==> src/rtl/aes_pkg.sv <==
// Shared definitions for the byte-serial MixColumns sequencer: FSM encoding,
// state geometry and byte/column addressing into a big-endian 128-bit AES state.
package aes_pkg;

  localparam int STATE_W   = 128;
  localparam int BYTE_W    = 8;
  localparam int COL_W     = 32;
  localparam int NUM_BYTES = 16;

  typedef enum logic [1:0] {
    ST_IDLE = 2'd0,
    ST_RUN  = 2'd1,
    ST_DONE = 2'd2
  } mc_state_e;

  // Byte k sits at the most-significant end for k=0.
  function automatic logic [BYTE_W-1:0] state_byte(input logic [STATE_W-1:0] s,
                                                   input logic [3:0] k);
    return s[STATE_W-1 - BYTE_W*k -: BYTE_W];
  endfunction

  function automatic logic [STATE_W-1:0] set_column(input logic [STATE_W-1:0] s,
                                                    input logic [1:0] c,
                                                    input logic [COL_W-1:0] col);
    logic [STATE_W-1:0] r;
    r = s;
    r[STATE_W-1 - COL_W*c -: COL_W] = col;
    return r;
  endfunction

endpackage

==> src/rtl/mc_col_acc.sv <==
// Column accumulator: rotates the four datapath products by the byte's row
// position j and XOR-folds them into a 4-byte running column.
module mc_col_acc
  import aes_pkg::*;
(
  input  logic              clk,
  input  logic              rst,
  input  logic              en,
  input  logic [1:0]        j,
  input  logic [BYTE_W-1:0] prod_1,
  input  logic [BYTE_W-1:0] prod_2,
  input  logic [BYTE_W-1:0] prod_3,
  input  logic [BYTE_W-1:0] prod_4,
  output logic [COL_W-1:0]  col_out
);

  logic [3:0][BYTE_W-1:0] prod;
  logic [3:0][BYTE_W-1:0] contrib;
  logic [3:0][BYTE_W-1:0] acc_q;
  logic [1:0]             sel;

  // Row i takes product ((i - j) mod 4): the 2-bit subtraction supplies the wrap.
  always_comb begin
    prod    = {prod_4, prod_3, prod_2, prod_1};
    contrib = '0;
    sel     = '0;
    for (int i = 0; i < 4; i++) begin
      sel        = 2'(i) - j;
      contrib[i] = prod[sel];
    end
  end

  assign col_out = {acc_q[0] ^ contrib[0], acc_q[1] ^ contrib[1],
                    acc_q[2] ^ contrib[2], acc_q[3] ^ contrib[3]};

  // The last byte of a column completes it, so the accumulator restarts clean.
  always_ff @(posedge clk or posedge rst) begin
    if (rst) begin
      acc_q <= '0;
    end else if (en) begin
      acc_q <= (j == 2'd3) ? '0 : (acc_q ^ contrib);
    end
  end

endmodule

==> src/rtl/mix_columns_seq.sv <==
// Sequencer feeding an AES state byte-serially through the MixColumns datapath
// and assembling the mixed columns; a bypass request returns the state unmixed.
module mix_columns_seq
  import aes_pkg::*;
#(
  parameter int              EN_W  = 8,
  parameter logic [EN_W-1:0] EN_ON = {EN_W{1'b1}}
) (
  input  logic               clk,
  input  logic               rst,
  input  logic               in_valid,
  output logic               in_ready,
  input  logic [STATE_W-1:0] state_in,
  input  logic               bypass,
  output logic               out_valid,
  input  logic               out_ready,
  output logic [STATE_W-1:0] state_out,
  output logic [BYTE_W-1:0]  mc_in_byte,
  output logic [EN_W-1:0]    mc_enable,
  input  logic [BYTE_W-1:0]  mc_out_1,
  input  logic [BYTE_W-1:0]  mc_out_2,
  input  logic [BYTE_W-1:0]  mc_out_3,
  input  logic [BYTE_W-1:0]  mc_out_4
);

  mc_state_e          state_q, state_d;
  logic [3:0]         cnt_q;
  logic [STATE_W-1:0] cap_q;
  logic [STATE_W-1:0] out_q;
  logic [COL_W-1:0]   col_out;
  logic               accept;
  logic               running;

  always_comb begin
    state_d   = state_q;
    in_ready  = 1'b0;
    out_valid = 1'b0;
    unique case (state_q)
      ST_IDLE: begin
        in_ready = 1'b1;
        if (in_valid) state_d = bypass ? ST_DONE : ST_RUN;
      end
      ST_RUN: begin
        if (cnt_q == 4'd15) state_d = ST_DONE;
      end
      ST_DONE: begin
        out_valid = 1'b1;
        if (out_ready) state_d = ST_IDLE;
      end
      default: state_d = ST_IDLE;
    endcase
  end

  assign accept  = in_valid && (state_q == ST_IDLE);
  assign running = (state_q == ST_RUN);

  always_ff @(posedge clk or posedge rst) begin
    if (rst) begin
      state_q <= ST_IDLE;
      cnt_q   <= '0;
    end else begin
      state_q <= state_d;
      if (accept && !bypass) cnt_q <= '0;
      else if (running)      cnt_q <= cnt_q + 4'd1;
    end
  end

  // Working copy of the input; only meaningful while running, so it carries no reset.
  always_ff @(posedge clk) begin
    if (accept && !bypass) cap_q <= state_in;
  end

  assign mc_in_byte = running ? state_byte(cap_q, cnt_q) : '0;
  assign mc_enable  = running ? EN_ON : '0;

  mc_col_acc u_col_acc (
    .clk     (clk),
    .rst     (rst),
    .en      (running),
    .j       (cnt_q[1:0]),
    .prod_1  (mc_out_1),
    .prod_2  (mc_out_2),
    .prod_3  (mc_out_3),
    .prod_4  (mc_out_4),
    .col_out (col_out)
  );

  // Columns land one at a time as they complete; DONE holds the register untouched.
  always_ff @(posedge clk or posedge rst) begin
    if (rst) begin
      out_q <= '0;
    end else if (accept && bypass) begin
      out_q <= state_in;
    end else if (running && (cnt_q[1:0] == 2'd3)) begin
      out_q <= set_column(out_q, cnt_q[3:2], col_out);
    end
  end

  assign state_out = out_q;

endmodule

==> config.mk <==
export PLATFORM = ihp-sg13g2
export DESIGN_NAME = mix_columns_seq
export DESIGN_NICKNAME = d
export VERILOG_FILES = /design/src/rtl/aes_pkg.sv /design/src/rtl/mc_col_acc.sv /design/src/rtl/mix_columns_seq.sv
export SDC_FILE = /design/constraint.sdc
export NUM_CORES = 1
export LEC_CHECK = 0
export BUFFER_PORTS_ARGS = -buffer_cell sg13g2_buf_4
export CAP_MARGIN = 5
export CELL_PAD_IN_SITES_DETAIL_PLACEMENT = 2
export CELL_PAD_IN_SITES_GLOBAL_PLACEMENT = 2
export CORE_UTILIZATION = 39
export CTS_CLUSTER_DIAMETER = 80
export DETAILED_ROUTE_END_ITERATION = 10
export PLACE_DENSITY_LB_ADDON = 0.1
export SYNTH_ARGS = -nofsm -noshare
export SYNTH_HDL_FRONTEND = slang
export SYNTH_SLANG_ARGS = --single-unit
export TNS_END_PERCENT = 100
==> constraint.sdc <==
create_clock -name clk -period 4.9 [get_ports clk]
set_clock_uncertainty 0.1 [all_clocks]
set_input_delay 0.735 -clock clk [delete_from_list [all_inputs] [get_ports clk]]
set_output_delay 0.735 -clock clk [all_outputs]
set_load 0.005 [all_outputs]
==> impl_metrics.ini, run 1 <==
[clock_tree]
numClockSinks = 294
clk_pin_slew_ns = 0.03
max-clock-path-buffers = 3
tritoncts.num_buffers = 47
clock-root-buffer = sg13g2_buf_8
h-tree-depth = 3
ctsHoldBuffers = 0
number_of_setup_buffers_added_after_cts = 0
worst_skew_pair.late_latency_ns = 0.31
tritoncts = built
post_cts_resize_count = 0

[final_layout]
drive_gt1_share_pct = 20.19
finish.cell_count_without_fillers = 1986
antenna_cells_inserted = 0
syn_to_final_growth_pct = 25.95
layout.area.seq_mm2 = 0.01440
fillers = 4274
multi_input_gate_area_in_the_final_layout_mm2 = 0.01210
layout.nets = 2143

[placement]
place_hpwl_um = 71120
gp_congestion = 0.5540
place.detailed.instances = 1929
io_buffers = 310

[worst_hold_path]
hold_path_class = flop to flop

[synthesis]
share_of_the_yosys_chip_area_belonging_to_registers_pct = 51.25
synth_largest_area_cell = sg13g2_dfrbpq_1
synthesis.yosys.warnings = 1
avgSynthCellArea_um2 = 19.52
yosys-top-cells-area = sg13g2_dfrbpq_1, sg13g2_mux2_1, sg13g2_nand3_1, sg13g2_mux4_1, sg13g2_nand2_1
synthesis.instances = 1440
post_synthesis_cell_area_mm2 = 0.02811
ys_seq_elements = 294
synthDistinctLibCells = 34
netlist.area_leader.share_pct = 51.25

[floorplanning]
n_tap_cell = 0
placementRows = 70
io_pins = 311
design.core.area_mm2 = 0.07087
die_y_um = 303.4
die-width_um = 303.4
initial_core_util_pct = 39.66
die-area_mm2 = 0.09208

[route]
drcViolationCount = 0
dr_wl_metal3_um = 39970
detail_route.iter0.violations = 730
max_layer_used = Metal5
detail_route.first_pass.iterations = 4
ant_nets = 0
via_count = 12740
wl_metal2_um = 46410
dr_wl_metal4_um = 1673
avgViaCountPerCell = 6.416
totalWireLength_um = 88150
route.detailed.wl_per_inst_um = 44.38

[grt]
grt_pass1_vias = 14050
grt_util_all_layers_pct = 12.27
pin_count_of_the_biggest_net_entering_global_routing = 9
wire_length_of_the_first_global_routing_pass_um = 125000
grt_antenna_before_repair = 0
global_route.overflow_total = 0

[timing]
finalSetupViolCount = 0
slew_violations = 0
count_of_endpoints_failing_hold_in_the_final_timing_report = 0
slew_headroom_pct = 64.85
grt_setup_unrepaired = false
fmax_mhz = 362.5
final_min_period_over_clock_period_pct = 56.30
finalWorstPathRequiredPeriod_ns = 2.759
max_slew.worst_pin.slew_ns = 0.8814
setup_tns_ns = 0
number_of_max_fanout_violations_in_the_final_report = 0

[setup_path]
worstPathArrival_ns = 1.92
worstPathRequired_ns = 4.07
timing.critical_path.from_type = flop
timing.critical_path.to_type = output pin
cp_max_fo = 8
critPathKind = flop to output pin

[flow_run]
maxcap_viol_count = 0

[status]
run_status = complete, no violations

[power]
power_leakage_nw = 2441
cell_area_power_density_mw_per_mm2 = 331.7
ir_drop_mv = 7.557
[state kept, by name (all words and copies together) (netlist names)]
name / count
u_col_acc.acc_q: 32
cnt_q: 4
state_out: 128
state_q: 2
cap_q: 128
[Yosys cell counts]
master / count
sg13g2_a221oi_1: 2
sg13g2_nand2b_1: 47
sg13g2_buf_8: 21
sg13g2_or2_1: 11
sg13g2_nand3b_1: 1
sg13g2_xor2_1: 32
sg13g2_tiehi: 1
sg13g2_xnor2_1: 4
sg13g2_nand2_2: 31
sg13g2_nand2_1: 252
sg13g2_nand4_1: 10
sg13g2_and3_1: 1
sg13g2_inv_2: 3
sg13g2_o21ai_1: 45
sg13g2_nor4_1: 2
sg13g2_nor2b_1: 3
sg13g2_mux4_1: 52
sg13g2_nor3_1: 4
sg13g2_buf_2: 58
sg13g2_nand3_1: 265
sg13g2_nor2_1: 10
sg13g2_buf_1: 27
sg13g2_nor4_2: 4
sg13g2_dfrbpq_1: 294
sg13g2_inv_1: 17
sg13g2_a21o_1: 2
sg13g2_a22oi_1: 32
sg13g2_mux2_1: 171
sg13g2_nand2b_2: 1
sg13g2_buf_4: 15
sg13g2_buf_16: 1
sg13g2_nor2_2: 1
sg13g2_and2_1: 12
sg13g2_a21oi_1: 8
[layout make-up]
class | count | area share [%]
flip-flops and latches | 294 | 40.69
multi-input cells | 1003 | 34.18
tie cells | 128 | 2.624
repair buffers | 484 | 16.28
inverters | 20 | 0.3229
clock inverters | 7 | 0.1076
clock buffers | 50 | 5.792
[path summary, 6_finish.rpt]
kind	startpoint	endpoint	slack, ns	depth (start not counted)
setup / recovery	cnt_q[3]	mc_in_byte[5]	2.14	7
hold / removal	cap_q[12]	cap_q[12]	0.22	1
setup reg to reg	cnt_q[1]	state_out[73]	2.42	8
hold reg to reg	cap_q[12]	cap_q[12]	0.22	1
max in group asynchronous	rst	state_out[85]	2.87	6
min in group asynchronous	rst	state_out[109]	0.74	2
[power breakdown]
part	internal (mW)	switching, mW
combinational	2.00	2.17
clock	1.34	0.755
sequential	4.87	0.597
total	8.21	3.53
[metrics by stage]
step	setup slack [ns]	hold WS (ns)	area, um2	util (%)	power, mW
6_report	2.141	0.2184	35400	49.95	11.74
5_1_grt	1.996	0.2292	35400	49.95	12.27
2_1_floorplan	1.034	0.1969	29030	-	7.596
3_5_place_dp	2.351	0.2107	33310	47.00	9.682
3_3_place_gp	2.399	0.2089	33310	47.00	9.558
4_1_cts	2.117	0.2197	35400	49.95	11.79
[worst max-delay path, cell delays in order (launching register included)]
cell	delay [ns]
sg13g2_dfrbpq_1	0.26
sg13g2_buf_1	0.26
sg13g2_buf_1	0.28
sg13g2_mux2_1	0.21
sg13g2_or2_1	0.10
sg13g2_nand4_1	0.27
sg13g2_o21ai_1	0.11
sg13g2_buf_4	0.12
[layout by cell type, fill, tap and decap left out]
cell,instances
sg13g2_nor2b_1,3
sg13g2_buf_4,310
sg13g2_dfrbpq_1,294
sg13g2_inv_1,24
sg13g2_nor2_2,1
sg13g2_a221oi_1,2
sg13g2_tiehi,128
sg13g2_nor2_1,10
sg13g2_a21o_1,2
sg13g2_nand3_1,265
sg13g2_nand3b_1,1
sg13g2_buf_8,10
sg13g2_mux4_1,52
sg13g2_nand2_1,252
sg13g2_or2_1,11
sg13g2_xnor2_1,4
sg13g2_nand2b_1,47
sg13g2_o21ai_1,45
sg13g2_xor2_1,32
sg13g2_nand4_1,10
sg13g2_inv_2,3
sg13g2_and3_1,1
sg13g2_buf_16,40
sg13g2_a22oi_1,32
sg13g2_nor4_1,2
sg13g2_buf_1,173
sg13g2_and2_1,12
sg13g2_a21oi_1,8
sg13g2_nor4_2,4
sg13g2_mux2_1,171
sg13g2_buf_2,1
sg13g2_nor3_1,4
sg13g2_nand2_2,31
sg13g2_nand2b_2,1
[layer usage]
layer / vias up / GRT usage (%)
Metal1: 6300 / -
Metal2: 6242 / 30.00
Metal3: 197 / 19.90
Metal4: 4 / 0.1705
Metal5: - / 0
[cell families (layout without fill, tap and decap cells)]
| kind of cell | count (synthesis) | count (layout) | share of synthesized area (%) |
|---|---|---|---|
| other cells | 1 | 128 | 0.02582 |
| mux | 223 | 223 | 18.09 |
| buf+inv | 142 | 561 | 5.675 |
| simple gates | 655 | 655 | 19.96 |
| flops | 294 | 294 | 51.25 |
| xor+xnor | 36 | 36 | 1.859 |
| compound gates | 89 | 89 | 3.140 |
(Power assumes the default switching activity.)
==> inputs of run 2 (changes only) <==
Clock period 4.9 ns to 2.73 ns, I/O delays scaled along.
==> impl_metrics.ini, run 2 (synthesis gave the netlist of run 1 again) <==
[status]
run_status = complete, no violations

[timing]
number_of_max_fanout_violations_in_the_final_report = 0
finalWorstPathRequiredPeriod_ns = 2.334
setup_tns_ns = 0
slew_headroom_pct = 74.29
fmax_mhz = 428.4
slew_violations = 0
max_slew.worst_pin.slew_ns = 0.6447
final_min_period_over_clock_period_pct = 85.51
grt_setup_unrepaired = false
finalSetupViolCount = 0
count_of_endpoints_failing_hold_in_the_final_timing_report = 0

[power]
sequentialPowerShare_pct = 46.3
power_leakage_nw = 2419
ir_drop_mv = 13.37
netSwitchingPower_mw = 6.292
share_clk_of_total_power_pct = 17.6
internal_pwr_total_mw = 14.87
share_comb_of_total_power_pct = 36.0
cell_area_power_density_mw_per_mm2 = 591.4
total_power_mw = 21.16
switching_share_pct = 29.73

[setup_path]
timing.critical_path.from_type = flop
critPathKind = flop to output pin
worstPathRequired_ns = 2.22
worstPathArrival_ns = 1.82
cp_max_fo = 8
cpPeakStageDelay_ns = 0.37
timing.critical_path.to_type = output pin
critical_path_cell_by_cell = buf_1 > mux4_1 > a21oi_1 > o21ai_1 > buf_4
slowest_stage = sg13g2_buf_1

[clock_tree]
tritoncts.num_buffers = 47
ctsHoldBuffers = 0
clk_pin_slew_ns = 0.03
tritoncts = built
numClockSinks = 294
max-clock-path-buffers = 3
worst_skew_pair.late_latency_ns = 0.31
number_of_setup_buffers_added_after_cts = 0
post_cts_resize_count = 0
h-tree-depth = 3
clock-root-buffer = sg13g2_buf_8

[final_layout]
syn_to_final_growth_pct = 27.31
most_used_cells_in_the_layout_excluding_fill_and_tap_cells = sg13g2_buf_4, sg13g2_dfrbpq_1, sg13g2_nand3_1
antenna_cells_inserted = 0
layout.area.seq_mm2 = 0.01440
layout.nets = 2190
fillers = 4279
multi_input_gate_area_in_the_final_layout_mm2 = 0.01210
most_common_cell_after_layout_fill_and_taps_aside = sg13g2_buf_4
drive_gt1_share_pct = 20.74

[route]
detail_route.first_pass.iterations = 6
totalWireLength_um = 88700
via_count = 12840
ant_nets = 0
avgViaCountPerCell = 6.327
route.detailed.wl_per_inst_um = 43.70
detail_route.iter0.violations = 670
drcViolationCount = 0

[placement]
place_hpwl_um = 72960
gp_congestion = 0.5657
io_buffers = 310

[floorplanning]
placementRows = 70
die-area_mm2 = 0.09208
die-width_um = 303.4
io_pins = 311
n_tap_cell = 0
die_y_um = 303.4
initial_core_util_pct = 39.66
design.core.area_mm2 = 0.07087

[grt]
grt_antenna_before_repair = 0
global_route.overflow_total = 0
wire_length_of_the_first_global_routing_pass_um = 125800
grt_util_all_layers_pct = 12.32
grt_pass1_vias = 14250
pin_count_of_the_biggest_net_entering_global_routing = 9

[worst_hold_path]
hold_path_class = input port to flop

[flow_run]
maxcap_viol_count = 0
-- run 2: cell types whose count changed in the layout (fill, tap and decap cells not counted), sizes merged --
| cell | previous run | this run |
|---|---|---|
| buf | 534 | 581 |
| inv | 27 | 24 |
-- run 2: layer usage --
| metal | routed length [um] | GRT usage (%) | vias to the layer above |
|---|---|---|---|
| Metal1 | - | - | 6393 |
| Metal2 | 46380 | 29.30 | 6297 |
| Metal3 | 41230 | 20.59 | 151 |
| Metal4 | 1088 | 0.2350 | 2 |
| Metal5 | 4 | 0 | - |
-- run 2: worst max-delay path: cells and delay by family, from the launching register on --
family	cells	cell delay, ns
flops	1	0.29
buf+inv	2	0.53
compound gates	2	0.35
mux	1	0.34
-- run 2: metrics by stage --
step                      utilization (%)  cell area, um2  instances  hold WS (ns)  setup WS [ns]
after floorplan                         -           29030       1567        0.1969         0.5749
after global placement              47.56           33700       1976        0.2092         0.6954
final                               50.49           35780       2030        0.1907         0.3956
after global routing                50.49           35780       2030        0.1451         0.2336
after detailed placement            47.56           33700       1976        0.2122         0.5989
after CTS                           50.49           35780       2030        0.1542         0.3571
-- run 2: worst paths after layout --
kind | start | slack (ns) | depth (start not counted) | endpoint
min in group asynchronous | rst | 0.46 | 3 | state_out[106]
max in group asynchronous | rst | 1.43 | 5 | state_out[95]
setup / recovery | cnt_q[0] | 0.40 | 5 | mc_in_byte[7]
hold reg to reg | cap_q[87] | 0.22 | 1 | cap_q[87]
setup reg to reg | cnt_q[0] | 0.61 | 8 | u_col_acc.acc_q[1]
hold / removal | state_in[25] | 0.19 | 3 | state_out[25]
-- run 2: power by group through the flow --
stage / Combinational (mW) / Sequential, mW / Clock (mW)
2_1_floorplan: 4.24 / 9.37 / 0
3_3_place_gp: 7.44 / 9.82 / 0
5_1_grt: 8.24 / 9.99 / 3.89
4_1_cts: 7.69 / 9.82 / 3.74
6_report: 7.63 / 9.80 / 3.73
3_5_place_dp: 7.63 / 9.85 / 0
-- run 2: layout make-up --
cell class	count	share of cell area [%]
multi-input cells	1003	33.82
clock buffers	50	5.730
tie cells	128	2.596
inverters	20	0.3245
repair buffers	531	17.20
clock inverters	4	0.07606
flip-flops and latches	294	40.25
==> inputs of run 3 (changes only) <==
Settings changed: GPL_TIMING_DRIVEN from default to 0, SYNTH_HIERARCHICAL from default to 1.
==> impl_metrics.ini, run 3 <==
[placement]
placement.setup.worst_slack_ns = -0.1716
io_buffers = 294
gp_congestion = 0.5539
place_hpwl_um = 85100

[power]
share_clk_of_total_power_pct = 16.4
ir_drop_mv = 12.96
share_comb_of_total_power_pct = 42.8
sequentialPowerShare_pct = 40.8
netSwitchingPower_mw = 7.623
cell_area_power_density_mw_per_mm2 = 617.3
switching_share_pct = 31.85
total_power_mw = 23.93
internal_pwr_total_mw = 16.31
power_leakage_nw = 2534

[synthesis]
synth_most_common_cell = sg13g2_dfrbpq_1
flip_flop_cell_with_the_highest_count_after_synthesis = sg13g2_dfrbpq_1
netlist_top_cells_count = sg13g2_dfrbpq_1, sg13g2_mux2_1, sg13g2_nand2_1
avgSynthCellArea_um2 = 18.49
synthesis.yosys.warnings = 4
ys_seq_elements = 294
post_synthesis_cell_area_mm2 = 0.02978
synthesis.instances = 1611
synth_largest_area_cell = sg13g2_dfrbpq_1
netlist.area_leader.share_pct = 48.37
yosys-top-cells-area = sg13g2_dfrbpq_1, sg13g2_mux2_1, sg13g2_a22oi_1, sg13g2_nand2_1, sg13g2_mux4_1
share_of_the_yosys_chip_area_belonging_to_registers_pct = 48.37
synthDistinctLibCells = 34

[final_layout]
layout.area.seq_mm2 = 0.01440
antenna_cells_inserted = 0
multi_input_gate_area_in_the_final_layout_mm2 = 0.01290
most_used_cells_in_the_layout_excluding_fill_and_tap_cells = sg13g2_buf_4, sg13g2_dfrbpq_1, sg13g2_mux2_1
layout.nets = 2420
most_common_cell_after_layout_fill_and_taps_aside = sg13g2_buf_4
fillers = 4552
syn_to_final_growth_pct = 30.19
drive_gt1_share_pct = 22.57
postLayoutCoreUtil_pct = 51.62

[flow_run]
maxcap_viol_count = 0

[setup_path]
worstPathArrival_ns = 2.75
slowest_stage = sg13g2_xor2_1
timing.critical_path.mode_cell = sg13g2_mux2_1
reg2reg_to = state_out[21]
timing.critical_path.to_type = flop
cp_max_fo = 8
cp-startpoint = cnt_q[0]
rr_startpoint = cnt_q[0]
endpoint = state_out[21]
setup.reg_to_reg.worst_slack_ns = 0.08
cpPeakStageDelay_ns = 0.52
timing.critical_path.from_type = flop
critPathKind = flop to flop
worstPathRequired_ns = 2.83
critical_path_cell_by_cell = buf_16 > buf_1 > buf_16 > buf_1 > mux2_2 > mux2_1 > xor2_1 > and2_1 > mux2_1 > mux2_1
worstRegToRegCells = 10

[timing]
slew_headroom_pct = 71.43
grt_setup_unrepaired = false
final_min_period_over_clock_period_pct = 96.90
finalWorstPathRequiredPeriod_ns = 2.645
fmax_mhz = 378.0
finalSetupViolCount = 0
slew_violations = 0
finalWorstSetupSlack_ns = 0.08450
max_slew.worst_pin.slew_ns = 0.7164
setup_tns_ns = 0
count_of_endpoints_failing_hold_in_the_final_timing_report = 0
number_of_max_fanout_violations_in_the_final_report = 0

[grt]
grt_antenna_before_repair = 0
grt_util_all_layers_pct = 13.99
pin_count_of_the_biggest_net_entering_global_routing = 9
wire_length_of_the_first_global_routing_pass_um = 146900
global_route.overflow_total = 0
grt_pass1_vias = 15880

[floorplanning]
n_tap_cell = 0
design.core.area_mm2 = 0.07512
placementRows = 72
io_pins = 311
die-width_um = 311.3
initial_core_util_pct = 39.65
die-area_mm2 = 0.09693
die_y_um = 311.3

[clock_tree]
clock-root-buffer = sg13g2_buf_8
numClockSinks = 294
h-tree-depth = 3
worst_skew_pair.late_latency_ns = 0.33
tritoncts = built
ctsHoldBuffers = 0
clk_pin_slew_ns = 0.03
tritoncts.num_buffers = 49
max-clock-path-buffers = 3

[route]
wl_metal2_um = 52640
dr_wl_metal3_um = 49940
detail_route.first_pass.iterations = 5
detail_route.iter0.violations = 1060
ant_nets = 0
drcViolationCount = 0
avgViaCountPerCell = 6.566
totalWireLength_um = 106800
dr_wl_metal4_um = 4100
via_count = 14840
route.detailed.wl_per_inst_um = 47.24

[status]
run_status = complete, no violations

[worst_hold_path]
hold_path_class = input port to flop
==> run 3: cell count changes after synthesis, moves of 22 or more <==
| cell | change |
|---|---|
| sg13g2_nand4_1 | +60 |
| sg13g2_mux4_1 | -30 |
| sg13g2_nand2b_1 | +23 |
| sg13g2_nor2b_1 | +87 |
| sg13g2_inv_1 | +80 |
| sg13g2_a22oi_1 | +85 |
| sg13g2_nand3_1 | -205 |
| sg13g2_nand2_2 | -30 |
| sg13g2_nand3b_1 | +22 |
| sg13g2_a21oi_1 | +79 |
| sg13g2_mux2_1 | +57 |
| sg13g2_nand2_1 | -123 |
| sg13g2_and2_1 | +24 |
==> run 3: repair_timing <==
item,4_1_cts,5_1_grt
setup endpoints to repair,17,30
setup buffers,12,19
gates resized for setup,2,5
pin swaps,1,2
==> run 3: area by class of cell <==
type | instances | area share [%]
buffer | 152 | 4.970
clock buffer | 52 | 5.466
clock inverter | 4 | 0.08423
inverter | 99 | 1.404
multi-input combinational | 1065 | 33.28
sequential | 294 | 37.15
tie | 128 | 2.396
timing repair buffer | 466 | 15.26
==> run 3: through the flow <==
step	instances	area, um2	hold slack [ns]
finish	2260	38770	0.1551
global route	2260	38770	0.1119
CTS	2241	38370	0.1170
detailed placement	2173	36000	0.1787
global placement	2032	34970	0.1718
floorplan	1738	30710	0.1604
==> run 3: worst min path at each step <==
| stage | endpoint | from | slack [ns] | cells after the start |
|---|---|---|---|---|
| detailed placement | cap_q[96] | cap_q[96] | 0.18 | 2 |
| global placement | cap_q[96] | cap_q[96] | 0.17 | 2 |
| global route | state_out[70] | state_in[70] | 0.11 | 3 |
| floorplan | cap_q[97] | cap_q[97] | 0.16 | 2 |
| CTS | state_out[70] | state_in[70] | 0.12 | 3 |
| finish | state_out[70] | state_in[70] | 0.16 | 3 |
==> run 3: power groups by stage <==
stage / registers (mW) / clock network (mW) / logic [mW]
6_report: 9.77 / 3.92 / 10.2
5_1_grt: 9.93 / 4.07 / 10.9
4_1_cts: 9.77 / 3.90 / 9.68
3_5_place_dp: 9.80 / 0 / 9.32
3_3_place_gp: 9.73 / 0 / 8.80
2_1_floorplan: 9.36 / 0 / 4.98
==> run 3: cells by family (layout without fill, tap and decap cells) <==
| kind of cell | after synthesis | after routing | share of synthesized area [%] |
|---|---|---|---|
| flops | 294 | 294 | 48.37 |
| mux | 260 | 260 | 17.38 |
| compound gates | 270 | 270 | 8.954 |
| buf+inv | 251 | 773 | 8.293 |
| simple gates | 501 | 501 | 15.32 |
| xor+xnor | 34 | 34 | 1.657 |
| other cells | 1 | 128 | 0.02437 |
==> run 3: critical path: cells and delay by family (launching register included) <==
kind	cells	cell delay, ns
buffers and inverters	4	0.81
muxes	4	0.63
xor gates and xnor gates	1	0.52
DFF	1	0.24
and+or+nand+nor	1	0.21
==> run 3: per-layer routing <==
metal / global-route usage (%) / up-vias / share of wire (%)
Metal1: - / 7056 / -
Metal2: 32.48 / 7401 / 49
Metal3: 23.55 / 372 / 47
Metal4: 0.7995 / 10 / 3.8
Metal5: 0 / - / 0.089
